==> config.mk <==
export PLATFORM = asap7
export DESIGN_NAME = fm_ramp_gen_flat
export DESIGN_NICKNAME = d
export VERILOG_FILES = /design/src/rtl/fm_ramp_if.sv /design/src/rtl/fm_ramp_gen.sv /design/src/flat_wrapper.sv
export SDC_FILE = /design/constraint.sdc
export NUM_CORES = 1
export LEC_CHECK = 0
export BUFFER_PORTS_ARGS = -buffer_cell BUFx2_ASAP7_75t_R
export CAP_MARGIN = 5
export CORE_AREA = 1.5 1.5 18 18.2
export CORNER = TC
export CTS_CLUSTER_DIAMETER = 20
export CTS_CLUSTER_SIZE = 30
export DETAILED_ROUTE_END_ITERATION = 16
export DIE_AREA = 0 0 19.5 19.7
export GPL_ROUTABILITY_DRIVEN = 0
export GPL_TIMING_DRIVEN = 0
export PLACE_DENSITY = 0.74
export SYNTH_ARGS = -nofsm -noshare
export SYNTH_HDL_FRONTEND = slang
export SYNTH_SLANG_ARGS = --single-unit
==> constraint.sdc <==
# times in ps, capacitances in fF
create_clock -name inc -period 830 [get_ports inc]
set_input_delay 124.5 -clock inc [delete_from_list [all_inputs] [get_ports inc]]
set_output_delay 124.5 -clock inc [all_outputs]
set_load 0.5 [all_outputs]
==> src/rtl/fm_ramp_if.sv <==
// fm_ramp_if -- configuration / status bundle for fm_ramp_gen.
//
// The master side drives the run enable and the cfg_* strobe group.
// The slave side (the ramp generator) returns the sweep state.
//
//   enable     run the sweep when high, freeze everything when low
//   cfg_base   sweep start increment
//   cfg_step   per-step delta, unsigned
//   cfg_last   last step index N
//   cfg_div    dwell per step is cfg_div+1 clocks
//   cfg_mode   0 = sawtooth, 1 = triangle
//   cfg_load   one-cycle strobe capturing all cfg_* fields
//   dout       current increment word
//   idx        current step index
//   dir        0 = counting up, 1 = counting down
//   step_strb  one-cycle pulse on every index change
//   update     one-cycle pulse when a sweep restarts at idx 0
//   pending    a captured config is waiting for the next sweep start
interface fm_ramp_if #(
    parameter int DSIZE   = 20,
    parameter int FMWIDTH = 8,
    parameter int DIVW    = 16
);
    logic               enable;
    logic [DSIZE-1:0]   cfg_base;
    logic [DSIZE-1:0]   cfg_step;
    logic [FMWIDTH-1:0] cfg_last;
    logic [DIVW-1:0]    cfg_div;
    logic               cfg_mode;
    logic               cfg_load;

    logic [DSIZE-1:0]   dout;
    logic [FMWIDTH-1:0] idx;
    logic               dir;
    logic               step_strb;
    logic               update;
    logic               pending;

    modport master (
        output enable, cfg_base, cfg_step, cfg_last, cfg_div, cfg_mode, cfg_load,
        input  dout, idx, dir, step_strb, update, pending
    );

    modport slave (
        input  enable, cfg_base, cfg_step, cfg_last, cfg_div, cfg_mode, cfg_load,
        output dout, idx, dir, step_strb, update, pending
    );
endinterface

==> src/rtl/fm_ramp_gen.sv <==
// fm_ramp_gen -- stepped frequency-ramp generator.
//
// Produces an increment word that walks from base in steps of `step`,
// dwelling cfg_div+1 clocks on each step. The sweep restarts at idx 0
// after idx N (sawtooth) or after climbing to N and descending back
// (triangle). The word is accumulated with add/subtract only.
//
// Optional feature: define FM_RAMP_TRIANGLE_EN to build triangle mode.
// Without it cfg_mode is ignored, dir stays 0 and every sweep is a
// sawtooth.
//
// Ports:
//   inc    clock, all logic on its rising edge
//   rst_n  asynchronous active-low reset
//   bus    fm_ramp_if.slave -- enable, cfg_* inputs, sweep status outputs
module fm_ramp_gen #(
    parameter int DSIZE   = 20,
    parameter int FMWIDTH = 8,
    parameter int DIVW    = 16
) (
    input  logic     inc,
    input  logic     rst_n,
    fm_ramp_if.slave bus
);

    // Active configuration (drives the sweep) and stored configuration
    // (captured while running, applied at the next sweep start).
    logic [DSIZE-1:0]   act_base, act_step;
    logic [FMWIDTH-1:0] act_last;
    logic [DIVW-1:0]    act_div;
    logic [DSIZE-1:0]   st_base, st_step;
    logic [FMWIDTH-1:0] st_last;
    logic [DIVW-1:0]    st_div;

    logic [DIVW-1:0]    div_cnt;
    logic [FMWIDTH-1:0] idx_q;
    logic               dir_q;
    logic [DSIZE-1:0]   dout_q;
    logic               strb_q;
    logic               upd_q;
    logic               pend_q;

    logic               tri_mode;

`ifdef FM_RAMP_TRIANGLE_EN
    logic               act_mode, st_mode;
    assign tri_mode = act_mode;
`else
    logic               unused_mode;
    assign unused_mode = bus.cfg_mode;
    assign tri_mode    = 1'b0;
`endif

    // Divider terminal count: this cycle advances the sweep.
    logic tc;
    assign tc = (div_cnt == act_div);

    // Next-step decision. `start` means the sweep returns to idx 0,
    // where dout reloads from base (possibly a freshly applied one).
    logic               start;
    logic [FMWIDTH-1:0] n_idx;
    logic               n_dir;
    logic [DSIZE-1:0]   n_dout;

    always_comb begin
        start  = 1'b0;
        n_idx  = idx_q;
        n_dir  = dir_q;
        n_dout = dout_q;
        if (tri_mode && dir_q) begin
            // Descending: the step that lands on 0 is a sweep start.
            if (idx_q == FMWIDTH'(1)) begin
                start = 1'b1;
            end else begin
                n_idx  = idx_q - FMWIDTH'(1);
                n_dout = dout_q - act_step;
            end
        end else if (idx_q == act_last) begin
            if (!tri_mode || act_last <= FMWIDTH'(1)) begin
                // Sawtooth wrap, N=0, or triangle with N=1 (next is 0).
                start = 1'b1;
            end else begin
                // Triangle peak: turn around without repeating N.
                n_idx  = idx_q - FMWIDTH'(1);
                n_dir  = 1'b1;
                n_dout = dout_q - act_step;
            end
        end else begin
            n_idx  = idx_q + FMWIDTH'(1);
            n_dout = dout_q + act_step;
        end
    end

    always_ff @(posedge inc or negedge rst_n) begin
        if (!rst_n) begin
            act_base <= '0;
            act_step <= '0;
            act_last <= '0;
            act_div  <= '0;
            st_base  <= '0;
            st_step  <= '0;
            st_last  <= '0;
            st_div   <= '0;
`ifdef FM_RAMP_TRIANGLE_EN
            act_mode <= 1'b0;
            st_mode  <= 1'b0;
`endif
            div_cnt  <= '0;
            idx_q    <= '0;
            dir_q    <= 1'b0;
            dout_q   <= '0;
            strb_q   <= 1'b0;
            upd_q    <= 1'b0;
            pend_q   <= 1'b0;
        end else begin
            strb_q <= 1'b0;
            upd_q  <= 1'b0;
            if (bus.cfg_load && !bus.enable) begin
                // Idle load: take effect at once and restart the sweep.
                act_base <= bus.cfg_base;
                act_step <= bus.cfg_step;
                act_last <= bus.cfg_last;
                act_div  <= bus.cfg_div;
`ifdef FM_RAMP_TRIANGLE_EN
                act_mode <= bus.cfg_mode;
`endif
                div_cnt  <= '0;
                idx_q    <= '0;
                dir_q    <= 1'b0;
                dout_q   <= bus.cfg_base;
                pend_q   <= 1'b0;
            end else if (bus.enable) begin
                if (bus.cfg_load) begin
                    // Running load: park it; a later load overwrites.
                    st_base <= bus.cfg_base;
                    st_step <= bus.cfg_step;
                    st_last <= bus.cfg_last;
                    st_div  <= bus.cfg_div;
`ifdef FM_RAMP_TRIANGLE_EN
                    st_mode <= bus.cfg_mode;
`endif
                    pend_q  <= 1'b1;
                end
                if (tc) begin
                    div_cnt <= '0;
                    if (start) begin
                        idx_q  <= '0;
                        dir_q  <= 1'b0;
                        upd_q  <= 1'b1;
                        strb_q <= (idx_q != '0);
                        pend_q <= 1'b0;
                        // A strobe coinciding with the start wins over
                        // anything parked earlier.
                        if (bus.cfg_load) begin
                            act_base <= bus.cfg_base;
                            act_step <= bus.cfg_step;
                            act_last <= bus.cfg_last;
                            act_div  <= bus.cfg_div;
`ifdef FM_RAMP_TRIANGLE_EN
                            act_mode <= bus.cfg_mode;
`endif
                            dout_q   <= bus.cfg_base;
                        end else if (pend_q) begin
                            act_base <= st_base;
                            act_step <= st_step;
                            act_last <= st_last;
                            act_div  <= st_div;
`ifdef FM_RAMP_TRIANGLE_EN
                            act_mode <= st_mode;
`endif
                            dout_q   <= st_base;
                        end else begin
                            dout_q   <= act_base;
                        end
                    end else begin
                        idx_q  <= n_idx;
                        dir_q  <= n_dir;
                        dout_q <= n_dout;
                        strb_q <= 1'b1;
                    end
                end else begin
                    div_cnt <= div_cnt + DIVW'(1);
                end
            end
        end
    end

    assign bus.dout      = dout_q;
    assign bus.idx       = idx_q;
    assign bus.dir       = dir_q;
    assign bus.step_strb = strb_q;
    assign bus.update    = upd_q;
    assign bus.pending   = pend_q;

endmodule

==> src/flat_wrapper.sv <==
// flat-port wrapper written by rule: the top's interface ports become plain ports
module fm_ramp_gen_flat 
#(
    parameter int DSIZE   = 20,
    parameter int FMWIDTH = 8,
    parameter int DIVW    = 16
)
  (inc, rst_n, bus_enable, bus_cfg_base, bus_cfg_step, bus_cfg_last, bus_cfg_div, bus_cfg_mode, bus_cfg_load, bus_dout, bus_idx, bus_dir, bus_step_strb, bus_update, bus_pending);
  fm_ramp_if #(.DSIZE(DSIZE), .FMWIDTH(FMWIDTH), .DIVW(DIVW)) bus_i ();
  input  logic inc;
  input  logic rst_n;
  input wire logic [$bits(bus_i.enable)-1:0] bus_enable;
  input wire logic [$bits(bus_i.cfg_base)-1:0] bus_cfg_base;
  input wire logic [$bits(bus_i.cfg_step)-1:0] bus_cfg_step;
  input wire logic [$bits(bus_i.cfg_last)-1:0] bus_cfg_last;
  input wire logic [$bits(bus_i.cfg_div)-1:0] bus_cfg_div;
  input wire logic [$bits(bus_i.cfg_mode)-1:0] bus_cfg_mode;
  input wire logic [$bits(bus_i.cfg_load)-1:0] bus_cfg_load;
  output wire logic [$bits(bus_i.dout)-1:0] bus_dout;
  output wire logic [$bits(bus_i.idx)-1:0] bus_idx;
  output wire logic [$bits(bus_i.dir)-1:0] bus_dir;
  output wire logic [$bits(bus_i.step_strb)-1:0] bus_step_strb;
  output wire logic [$bits(bus_i.update)-1:0] bus_update;
  output wire logic [$bits(bus_i.pending)-1:0] bus_pending;
  assign bus_i.enable = bus_enable;
  assign bus_i.cfg_base = bus_cfg_base;
  assign bus_i.cfg_step = bus_cfg_step;
  assign bus_i.cfg_last = bus_cfg_last;
  assign bus_i.cfg_div = bus_cfg_div;
  assign bus_i.cfg_mode = bus_cfg_mode;
  assign bus_i.cfg_load = bus_cfg_load;
  assign bus_dout = bus_i.dout;
  assign bus_idx = bus_i.idx;
  assign bus_dir = bus_i.dir;
  assign bus_step_strb = bus_i.step_strb;
  assign bus_update = bus_i.update;
  assign bus_pending = bus_i.pending;
  fm_ramp_gen #(.DSIZE(DSIZE), .FMWIDTH(FMWIDTH), .DIVW(DIVW)) u_core (.inc(inc), .rst_n(rst_n), .bus(bus_i));
endmodule
-- Word level (Yosys, flattened, before mapping)
Cells that the tools add are included.
- $add $sub $neg: 3
- equality and inequality tests: 3
- multiplexer cells: 55
- bitwise operators: 1
- reduce and logical (&&, ||, !) cells: 11
- operator list (kind ; number):
    $mux 20 ; 17
    $mux 16 ; 9
    $mux 8 ; 11
    $add 20x20->20 ; 1
    $mux 1 ; 18
    $add 16x1->16 const B ; 1
    $eq 16x16->1 ; 1
    $reduce_and 3->1 ; 3
    $add 8x1->8 const B ; 1
    $eq 8x8->1 ; 1
    $reduce_bool 8->1 ; 1
    $reduce_bool 2->1 ; 3
    $reduce_and 4->1 ; 1
    $ne 3x3->1 const B ; 1
    $reduce_bool 3->1 ; 1
    $logic_and 1x1->1 ; 1
    $logic_not 1->1 ; 1
    $not 1->1 ; 1
- bits in registers: 176
- input port bits: 69
- output and inout port bits: 32
- word-level logic and storage cells: 88

-- Longest topological paths before layout
Gate-level depths: netlist (run 1).
- word-level depth: 6
- mapped depth: 11
- mapped depth without buffers: 10

-- Worst setup path after synthesis (run 1)
Ideal clock, no wire load.
- path kind: input to register
- start point: in bus_cfg_load
- end point: reg u_core.div_cnt[6]
- setup time: 18.8 ps
- data arrival time: 354.3 ps
- required time: 811.2 ps
- slack: 456.9 ps
- stages: 7
- buffers on the path: 1
- cell sequence: BUFx2 > NOR2x1 > OR3x1 > OR2x2 > OR3x1 > XOR2x2 > AND2x2
- longest elaborated chain between the ends: 2
- elaborated cells on any way between the ends: 3
- those cells by class: 1 x mux; 2 x reduce/logical
- RTL lines (element ; RTL line ; text):
    start, declared ; flat_wrapper.sv:18 ; input wire logic [$bits(bus_i.cfg_load)-1:0] bus_cfg_load;
    $logic_and 1x1->1 (*) ; fm_ramp_gen.sv:118 ; if (bus.cfg_load && !bus.enable) begin
    $mux 16 or $reduce_bool 2->1 (tied branches) ; -- ;
    end signal, assigned ; fm_ramp_gen.sv:182 ; div_cnt <= div_cnt + DIVW'(1);
    end, declared ; fm_ramp_gen.sv:35 ; logic [DIVW-1:0] div_cnt;
Every way passes the cells marked *; elsewhere a longest branch is shown, timed or not.
A chain may end at the register's enable or synchronous reset.

-- Worst setup path after layout (run 1)
- start point: reg u_core.div_cnt[0]
- end point: reg u_core.act_step[4]
- longest elaborated chain between the ends: 3
- RTL lines (element ; RTL line ; text):
    $eq 16x16->1 ; fm_ramp_gen.sv:56 ; assign tc = (div_cnt == act_div);
    $reduce_bool 2->1 (no line) ; -- ;
    $reduce_and 4->1 (no line) ; -- ;
    end signal, assigned ; fm_ramp_gen.sv:121 ; act_step <= bus.cfg_step;
    end signal, assigned ; fm_ramp_gen.sv:156 ; act_step <= bus.cfg_step;
    end signal, assigned ; fm_ramp_gen.sv:165 ; act_step <= st_step;
    end, declared ; fm_ramp_gen.sv:28 ; logic [DSIZE-1:0] act_base, act_step;
Every way passes these cells.

==> results.ini, run 1 <==
[status]
status = finished, final reports clean

[clock_network]
h-tree-depth = 4
post-cts-setup-buffers = 0
clk_latency_ps = 89
cts_buffer_depth = 2
cts_tree = built
root_buffer = BUFx4
path_clk_slew_ps = 18
hold_buffers = 0
numCtsBuffers = 17
cts.repair.resized = 0
clock-sinks = 175

[placed_design]
dpl_cell_area_um2 = 172
dp_hpwl_mm = 2.74
port_buffers = 98

[yosys]
ys_async_sr_fraction_pct = 100
yosysTopAreaCell = DFFASRHQNx1
synth_cells = 1028
synth_top_area_share_pct = 43.4
synthFlopType = DFFASRHQNx1
synth.cell_area_um2 = 153
synth_area_leaders = DFFASRHQNx1, AO21x1, NAND2x1
synth-seq-area-share_pct = 43.4
ys_seq_elements = 175
avgSynthCellArea_um2 = 0.149
yosysWarnings = 1
synthDistinctLibCells = 46
yosysMostFrequentCell = DFFASRHQNx1
synthTopCellsByCount = DFFASRHQNx1, AO21x1, NAND2x1

[finish]
fin_util_pct = 65.4
fin_area_um2 = 177
drive_gt1_share_pct = 34.7
diodes = 0
area_delta_synth_final_pct = 16.1
final_net_count = 1391

[grt]
grt_pass1_wl_mm = 5.49
grtUsageTotal_pct = 11.2
grt_start_max_net_pins = 71
grt_pass1_vias = 9922
grt.m3_usage_pct = 21.3
top_usage_layer = M2
gr-total-overflow = 0
m4_usage_pct = 3.57
use_m2_pct = 28.2

[timing]
slew-limit-headroom_pct = 60.8
setup_tns_ps = 0
period_share_pct = 49.3
setup_viol = 0
max_freq_mhz = 2440
maxSlewViolCount = 0
hold_viol = 0
worst_pin_slew_ps = 125
period_needed_ps = 409
finClkSkew_ps = 7.99
finalHoldWorstSlack_ps = 42.7
rsz0062_at_grt = no

[power_and_ir_drop]
ir_drop_mv = 2.91
power_density_nw_per_um2 = 4750
leakage_uw = 0.121
total_power_uw = 843

[worst_setup_path]
cp_data_arrival_time_ps = 474
slowest_delay_ps = 83
crit_fanout = 10
crit_chain = XNOR2x2, AND4x1, AND5x2, AND3x4, AO21x2, OA21x2, BUFx6f, BUFx3, OA211x2, AOI21x1
startpoint_type = register
crit_type = reg2reg
cp-end-kind = register
worstPathRequired_ps = 895
cpMaxStageDelayCell = DFFASRHQNx1

[floorplanning]
io_pins = 101
initial_core_util_pct = 56.3
fp.dieH_um = 19.7
die_x_um = 19.5
rows = 61
coreArea_um2 = 271
dieArea_um2 = 384

[detailed_routing]
drc = 0
via_per_inst = 7.86
ant_nets = 0
wire_per_inst_um = 2.50
first_iter_violations = 325
routed_wirelength_mm = 3.64
first_pass_iters = 4
vias = 11400

[job]
drv_cap = 0

[worst_hold_path]
holdCritPathClass = in2async

==> flip-flops by register name (all words and copies together) (netlist names) <==
name,flops
u_core.st_div,16
u_core.act_step,20
u_core.bus.dout,20
u_core.st_last,8
u_core.div_cnt,16
u_core.st_base,20
u_core.act_last,8
u_core.act_div,16
u_core.act_base,20
u_core.bus.update,1
u_core.bus.idx,8
u_core.bus.pending,1
u_core.bus.step_strb,1
u_core.st_step,20
==> cell usage in the layout (no fill, tap or decap), types with 20 or more instances in the layout <==
cell / n
AOI21x1: 64
NAND2x1: 97
OR2x2: 20
BUFx2: 155
INVx1: 56
AND2x2: 42
XNOR2x2: 45
OA21x2: 40
TIEHIx1: 175
NOR2x1: 66
DFFASRHQNx1: 175
OA211x2: 72
AO21x1: 122
AND3x1: 25
==> final timing paths <==
check,endpoint,cells past startpoint,start,slack [ps]
min in group inc,u_core.st_last[5],2,bus_cfg_last[5],56
worst min register to register,u_core.act_base[15],1,u_core.act_base[15],56
max in group asynchronous,u_core.act_div[5],2,rst_n,673
worst max-delay path,u_core.act_step[4],10,u_core.div_cnt[0],421
worst min-delay path,u_core.act_step[1],1,rst_n,43
worst max register to register,u_core.act_step[4],10,u_core.div_cnt[0],421
==> routing by layer <==
metal  routed length (um)  part of all wire, %  vias to the layer above
M7                      0                    0                        -
M6                      0                    0                        0
M5                     92                  2.5                        0
M4                    519                   14                       79
M3                   1690                   46                      931
M2                   1340                   37                     6460
M1                      -                    -                     3975
==> worst max-delay path, delay by kind of cell (launching register included) <==
kind | cells | cell delay (ps)
simple gates | 3 | 79
compound gates | 4 | 120
buf+inv | 2 | 51
flops | 1 | 83
xor+xnor | 1 | 45
==> power by group <==
group	switching, uW	leakage, uW	total (uW)	internal (uW)
sequential	48.3	0.0304	305	257
clock	104	0.00701	205	100
combinational	151	0.0838	333	182
==> cell type report <==
cell class                 count  area [um2]
clock inverter                12        1.65
fill                        1524        93.9
timing repair buffer         100        8.06
sequential                   175        66.3
tap                          122        3.56
clock buffer                  20        3.72
tie                          176        7.70
multi-input combinational    729        78.1
buffer                        66        5.83
inverter                      56        2.45
==> per-stage QoR <==
stage / worst slack (ps) / std cells
6_report: 421 / 1456
5_1_grt: 414 / 1456
4_1_cts: 427 / 1456
3_5_place_dp: 406 / 1424
3_3_place_gp: 387 / 1422
2_1_floorplan: 457 / 1202
==> cell families after synthesis <==
kind of cell	count (synthesis)	share of synthesized area, %
buffers and inverters	122	5.42
AOI/OAI and AO/OA	353	25.2
xor gates and xnor gates	63	6.62
DFF	175	43.4
adders and majority gates	14	1.25
other	2	0.0573
and+or+nand+nor	299	18.0
Power figures use the tool's default switching activity.
==> run 2, diff against run 1 <==
==> constraint.sdc (replaced) <==
# times in ps, capacitances in fF
create_clock -name inc -period 399 [get_ports inc]
set_input_delay 59.85 -clock inc [delete_from_list [all_inputs] [get_ports inc]]
set_output_delay 59.85 -clock inc [all_outputs]
set_load 0.5 [all_outputs]
==> run 2 against run 1 <==
Net effect: sequential cell count unchanged; via count increased by 1.9%; die area unchanged; largest cell class unchanged; design area increased by 2.9%; cell count increased by 4.7%.
==> results.ini, run 2 (synthesis gave the netlist of run 1 again) <==
[placed_design]
dp_hpwl_mm = 2.74
placed_cells = 1424
dpl_cell_area_um2 = 172
port_buffers = 98

[power_and_ir_drop]
ir_drop_mv = 6.09
leakage_uw = 0.127
total_power_uw = 1770
power_density_nw_per_um2 = 9690

[finish]
drive_gt1_share_pct = 37.9
fin_util_pct = 67.3
diodes = 0
final_cell_mix = BUFx2, DFFASRHQNx1, TIEHIx1
fin_area_um2 = 183
multiInputGateArea_um2 = 78.1
nFillCells = 1509
seq_area_um2 = 66.3
stdcell_count = 1524
final_common_cell = BUFx2
final_net_count = 1459
area_delta_synth_final_pct = 19.5

[timing]
period_needed_ps = 391
hold_viol = 0
period_share_pct = 97.9
slew-limit-headroom_pct = 58.8
finClkSkew_ps = 7.97
maxSlewViolCount = 0
finalHoldWorstSlack_ps = 4.65
setup_viol = 0
worst_pin_slew_ps = 132
max_freq_mhz = 2560
rsz0062_at_grt = no

[worst_setup_path]
cp_num_cells = 10
startpoint_type = register
crit_buf_inv = 3
crit_type = reg2reg
slowest_delay_ps = 81
rrSetupSlack_ps = 8
cp_data_arrival_time_ps = 455
reg2reg_from = u_core.bus.idx[3]
crit_fanout = 10
crit_chain = XNOR2x2, AND4x1, AND2x2, BUFx4f, AND2x4, NOR2x2, AO21x1, BUFx6f, BUFx12f, AOI21x1
cpMaxStageDelayCell = DFFASRHQNx1
worstPathRequired_ps = 464
cp-end-kind = register
crit_end = u_core.act_step[3]
critPathTopFamily = simple AND/OR/NAND/NOR gates
reg2reg_to = u_core.act_step[3]
ff2ff_path_depth = 10
crit_start = u_core.bus.idx[3]

[grt]
grt_start_max_net_pins = 71
gr-total-overflow = 0
grt_pass1_vias = 10200
grtUsageTotal_pct = 11.4
grt_pass1_wl_mm = 5.58

[detailed_routing]
via_per_inst = 7.65
first_iter_violations = 318
vias = 11700
ant_nets = 0
first_pass_iters = 6
wire_per_inst_um = 2.42
routed_wirelength_mm = 3.69
drc = 0

[clock_network]
clk_latency_ps = 89
root_buffer = BUFx4
numCtsBuffers = 17
clock-sinks = 175
path_clk_slew_ps = 18
h-tree-depth = 4
cts_tree = built
cts_buffer_depth = 2

[floorplanning]
dieArea_um2 = 384
io_pins = 101
rows = 61
die_x_um = 19.5
fp.dieH_um = 19.7
coreArea_um2 = 271
initial_core_util_pct = 56.3

[job]
drv_cap = 0

[status]
status = finished, final reports clean

[worst_hold_path]
holdCritPathClass = in2reg

run 2: cell type report:
cell class / instances / share of cell area [%]
Multi-Input combinational cell: 729 / 42.8
Tap cell: 122 / 1.95
Clock inverter: 12 / 0.903
Tie cell: 176 / 4.22
Timing Repair Buffer: 168 / 7.22
Buffer: 66 / 3.22
Sequential cell: 175 / 36.3
Clock buffer: 20 / 2.04
Inverter: 56 / 1.34
run 2: worst min path at each step:
| stage | from | slack [ps] | cells after the start | endpoint |
|---|---|---|---|---|
| floorplan | rst_n | 39 | 0 | u_core.act_base[0] |
| global placement | u_core.act_base[9] | 56 | 1 | u_core.act_base[9] |
| detailed placement | u_core.act_base[15] | 56 | 1 | u_core.act_base[15] |
| CTS | bus_cfg_base[9] | 0.8 | 3 | u_core.st_base[9] |
| global route | bus_cfg_base[12] | 0.5 | 3 | u_core.st_base[12] |
| finish | bus_cfg_base[12] | 5 | 3 | u_core.st_base[12] |
run 2: per-stage QoR:
step / setup slack, ps / setup TNS (ps)
6_report: 8.38 / 0
5_1_grt: 0.949 / 0
4_1_cts: 0.666 / 0
3_5_place_dp: -3.76 / -18.9
3_3_place_gp: -1.54 / -3.30
2_1_floorplan: 30.1 / 0
run 2: repair_timing:
item,CTS,global route
setup buffers,2,9
endpoints found under the hold margin,90,2
hold buffers,55,2
pin swaps,0,1
setup endpoints to repair,26,41
resized for setup,0,3
run 2: tightest hold or removal path: cells and delay by family:
kind                   cells  cell delay (ps)
AO/OA/AOI/OAI              1                9
buffers and inverters      1               20
AND/OR/NAND/NOR            1               17
run 2: report_power, final:
part,internal [uW],total (uW),switching [uW],leakage (uW)
sequential,534,632,98.0,0.0304
combinational,392,711,319,0.0897
clock,209,426,217,0.00701
total,1130,1770,634,0.127
run 2: per-layer routing:
metal | up-vias | routed length (um) | global-route usage, %
M2 | 6533 | 1300 | 28.4
M7 | - | 0 | 0
M3 | 925 | 1730 | 21.7
M5 | 0 | 99 | 2.47
M1 | 4113 | - | -
M6 | 0 | 0 | 0
M4 | 86 | 557 | 3.46
==> run 3, diff against run 2 <==
--- a/config.mk
+++ b/config.mk
@@ -7,15 +7,16 @@
 export LEC_CHECK = 0
 export BUFFER_PORTS_ARGS = -buffer_cell BUFx2_ASAP7_75t_R
 export CAP_MARGIN = 5
-export CORE_AREA = 1.5 1.5 18 18.2
+export CORE_AREA = 1.5 1.5 18.3 18.5
 export CORNER = TC
 export CTS_CLUSTER_DIAMETER = 20
 export CTS_CLUSTER_SIZE = 30
 export DETAILED_ROUTE_END_ITERATION = 16
-export DIE_AREA = 0 0 19.5 19.7
+export DIE_AREA = 0 0 19.8 20
 export GPL_ROUTABILITY_DRIVEN = 0
 export GPL_TIMING_DRIVEN = 0
 export PLACE_DENSITY = 0.74
+export SLEW_MARGIN = 15
 export SYNTH_ARGS = -nofsm -noshare
 export SYNTH_HDL_FRONTEND = slang
 export SYNTH_SLANG_ARGS = --single-unit
==> constraint.sdc (replaced) <==
# times in ps, capacitances in fF
create_clock -name inc -period 320 [get_ports inc]
set_input_delay 48 -clock inc [delete_from_list [all_inputs] [get_ports inc]]
set_output_delay 48 -clock inc [all_outputs]
set_load 0.5 [all_outputs]
==> run 3 against run 2 <==
Net effect: cell count increased by 9.9%; sequential share of layout area decreased by 3.0 points; highest routed layer is now M7; the run now ends with setup timing unresolved; via count increased by 7.2%; clock power increased by 32%; combinational power increased by 36%; largest cell class unchanged.
==> results.ini, run 3 (synthesis gave the netlist of run 1 again) <==
[power_and_ir_drop]
ir_drop_mv = 5.32
leakage_uw = 0.156
power_density_nw_per_um2 = 11600

[floorplanning]
coreArea_um2 = 280
initial_core_util_pct = 54.5
die_x_um = 19.8
dieArea_um2 = 396
fp.dieH_um = 20
io_pins = 101
rows = 62

[detailed_routing]
first_iter_violations = 272
via_per_inst = 7.46
m2_length_mm = 1.34
ant_nets = 0
wire_per_inst_um = 2.38
vias = 12500
routed-wl-m4_um = 666
routed_wirelength_mm = 3.99
drc = 0
routed-wl-m3_mm = 1.87
first_pass_iters = 4

[finish]
nFillCells = 1414
diodes = 0
final_net_count = 1608
final_common_cell = BUFx2
multiInputGateArea_um2 = 78.8
drive_gt1_share_pct = 44.4
area_delta_synth_final_pct = 30.3
stdcell_count = 1675
fin_area_um2 = 199
seq_area_um2 = 66.3
final_cell_mix = BUFx2, DFFASRHQNx1, TIEHIx1

[worst_setup_path]
crit_fanout = 4
startpoint_type = register
crit_top_cell = OA21x2
reg2reg_from = u_core.act_step[1]
crit_chain = INVx1, FAx1, MAJx2, OA221x2, AO211x2, AO21x1, OA21x2, XNOR2x2, OA21x2, AO221x1
cp-end-kind = register
cp_data_arrival_time_ps = 439
worstPathRequired_ps = 389
cpMaxStageDelayCell = DFFASRHQNx1
slowest_delay_ps = 72
crit_start = u_core.act_step[1]
crit_type = reg2reg

[grt]
grt.m3_usage_pct = 22.5
grt_start_max_net_pins = 72
grt_pass1_wl_mm = 5.89
m4_usage_pct = 4.58
grtUsageTotal_pct = 11.8
grt_pass1_vias = 10900
use_m2_pct = 28.4
top_usage_layer = M2
gr-total-overflow = 0

[job]
drv_cap = 0

[timing]
setup_tns_ps = -2993
hold_viol = 0
period_needed_ps = 370
setup_ws_ps = -50.0
worst_pin_slew_ps = 221
finalHoldWorstSlack_ps = 4.71
setup_viol = 104
finClkSkew_ps = 6.09
period_share_pct = 116
rsz0062_at_grt = yes
slew-limit-headroom_pct = 30.8
max_freq_mhz = 2700
maxSlewViolCount = 0

[clock_network]
numCtsBuffers = 17
path_clk_slew_ps = 17
h-tree-depth = 4
cts_tree = built
root_buffer = BUFx4
clock-sinks = 175
cts_buffer_depth = 2
clk_latency_ps = 88

[placed_design]
dp_hpwl_mm = 2.74
port_buffers = 98
dpl_cell_area_um2 = 172
pre_cts_slack_ps = -84.4
placed_cells = 1426

[worst_hold_path]
holdCritPathClass = in2reg
min_from = bus_cfg_base[3]

[status]
violations = setup timing
status = finished, violations left

==> run 3: cell types whose count changed in the layout (fill, tap and decap cells not counted), moves of 3 or more <==
cell / previous run / this run
BUFx8: 0 / 4
BUFx6f: 3 / 26
BUFx12f: 4 / 15
AND2x2: 42 / 37
BUFx3: 14 / 82
AND2x4: 1 / 6
BUFx4f: 1 / 4
BUFx2: 211 / 256
INVx5: 5 / 2
==> run 3: final cells by class <==
class | instances | share of cell area (%)
multi-input combinational | 729 | 39.6
sequential | 175 | 33.3
timing repair buffer | 318 | 13.8
tie | 176 | 3.87
buffer | 65 | 3.66
clock buffer | 26 | 2.42
tap | 124 | 1.82
inverter | 56 | 1.24
clock inverter | 6 | 0.264
==> run 3: per-layer routing <==
metal	part of all wire [%]	vias to the layer above
M7	0.10	-
M5	2.6	7
M4	17	116
M6	0.23	4
M2	33	6855
M1	-	4410
M3	47	1107
==> run 3: critical path: cells and delay by family (launching register included) <==
kind | cells | cell delay (ps)
xor gates and xnor gates | 1 | 29
AOI/OAI and AO/OA | 6 | 158
DFF | 1 | 72
adders and majority gates | 2 | 65
buffers and inverters | 1 | 25
==> run 3: final timing paths <==
| check | slack [ps] | endpoint | depth (start not counted) |
|---|---|---|---|
| setup / recovery | -50 | u_core.bus.dout[16] | 10 |
| max in group asynchronous | 201 | u_core.bus.dout[3] | 5 |
| min in group asynchronous | 5 | u_core.bus.idx[4] | 4 |
| hold / removal | 5 | u_core.st_base[3] | 3 |
| setup reg to reg | -50 | u_core.bus.dout[16] | 10 |
| hold reg to reg | 55 | u_core.act_base[12] | 1 |
==> run 3: repair_timing <==
item / 4_1_cts / 5_1_grt
endpoints found under the setup margin: 108 / 105
hold buffers: 108 / 9
setup buffers: 65 / 30
pin swaps: 29 / 31
gates resized for setup: 65 / 36
cloned: 4 / 7
hold endpoints to repair: 153 / 9
==> run 3: through the flow <==
step | power (uW) | util (%)
2_1_floorplan | 1500 | -
3_3_place_gp | 1650 | 61.1
3_5_place_dp | 1660 | 61.4
4_1_cts | 2280 | 69.3
5_1_grt | 2370 | 71.0
6_report | 2310 | 71.0
==> run 3: power by group <==
part,leakage [uW],switching [uW],internal (uW)
clock network,0.00766,247,314
logic,0.118,422,542
registers,0.0304,117,667
total,0.156,785,1520
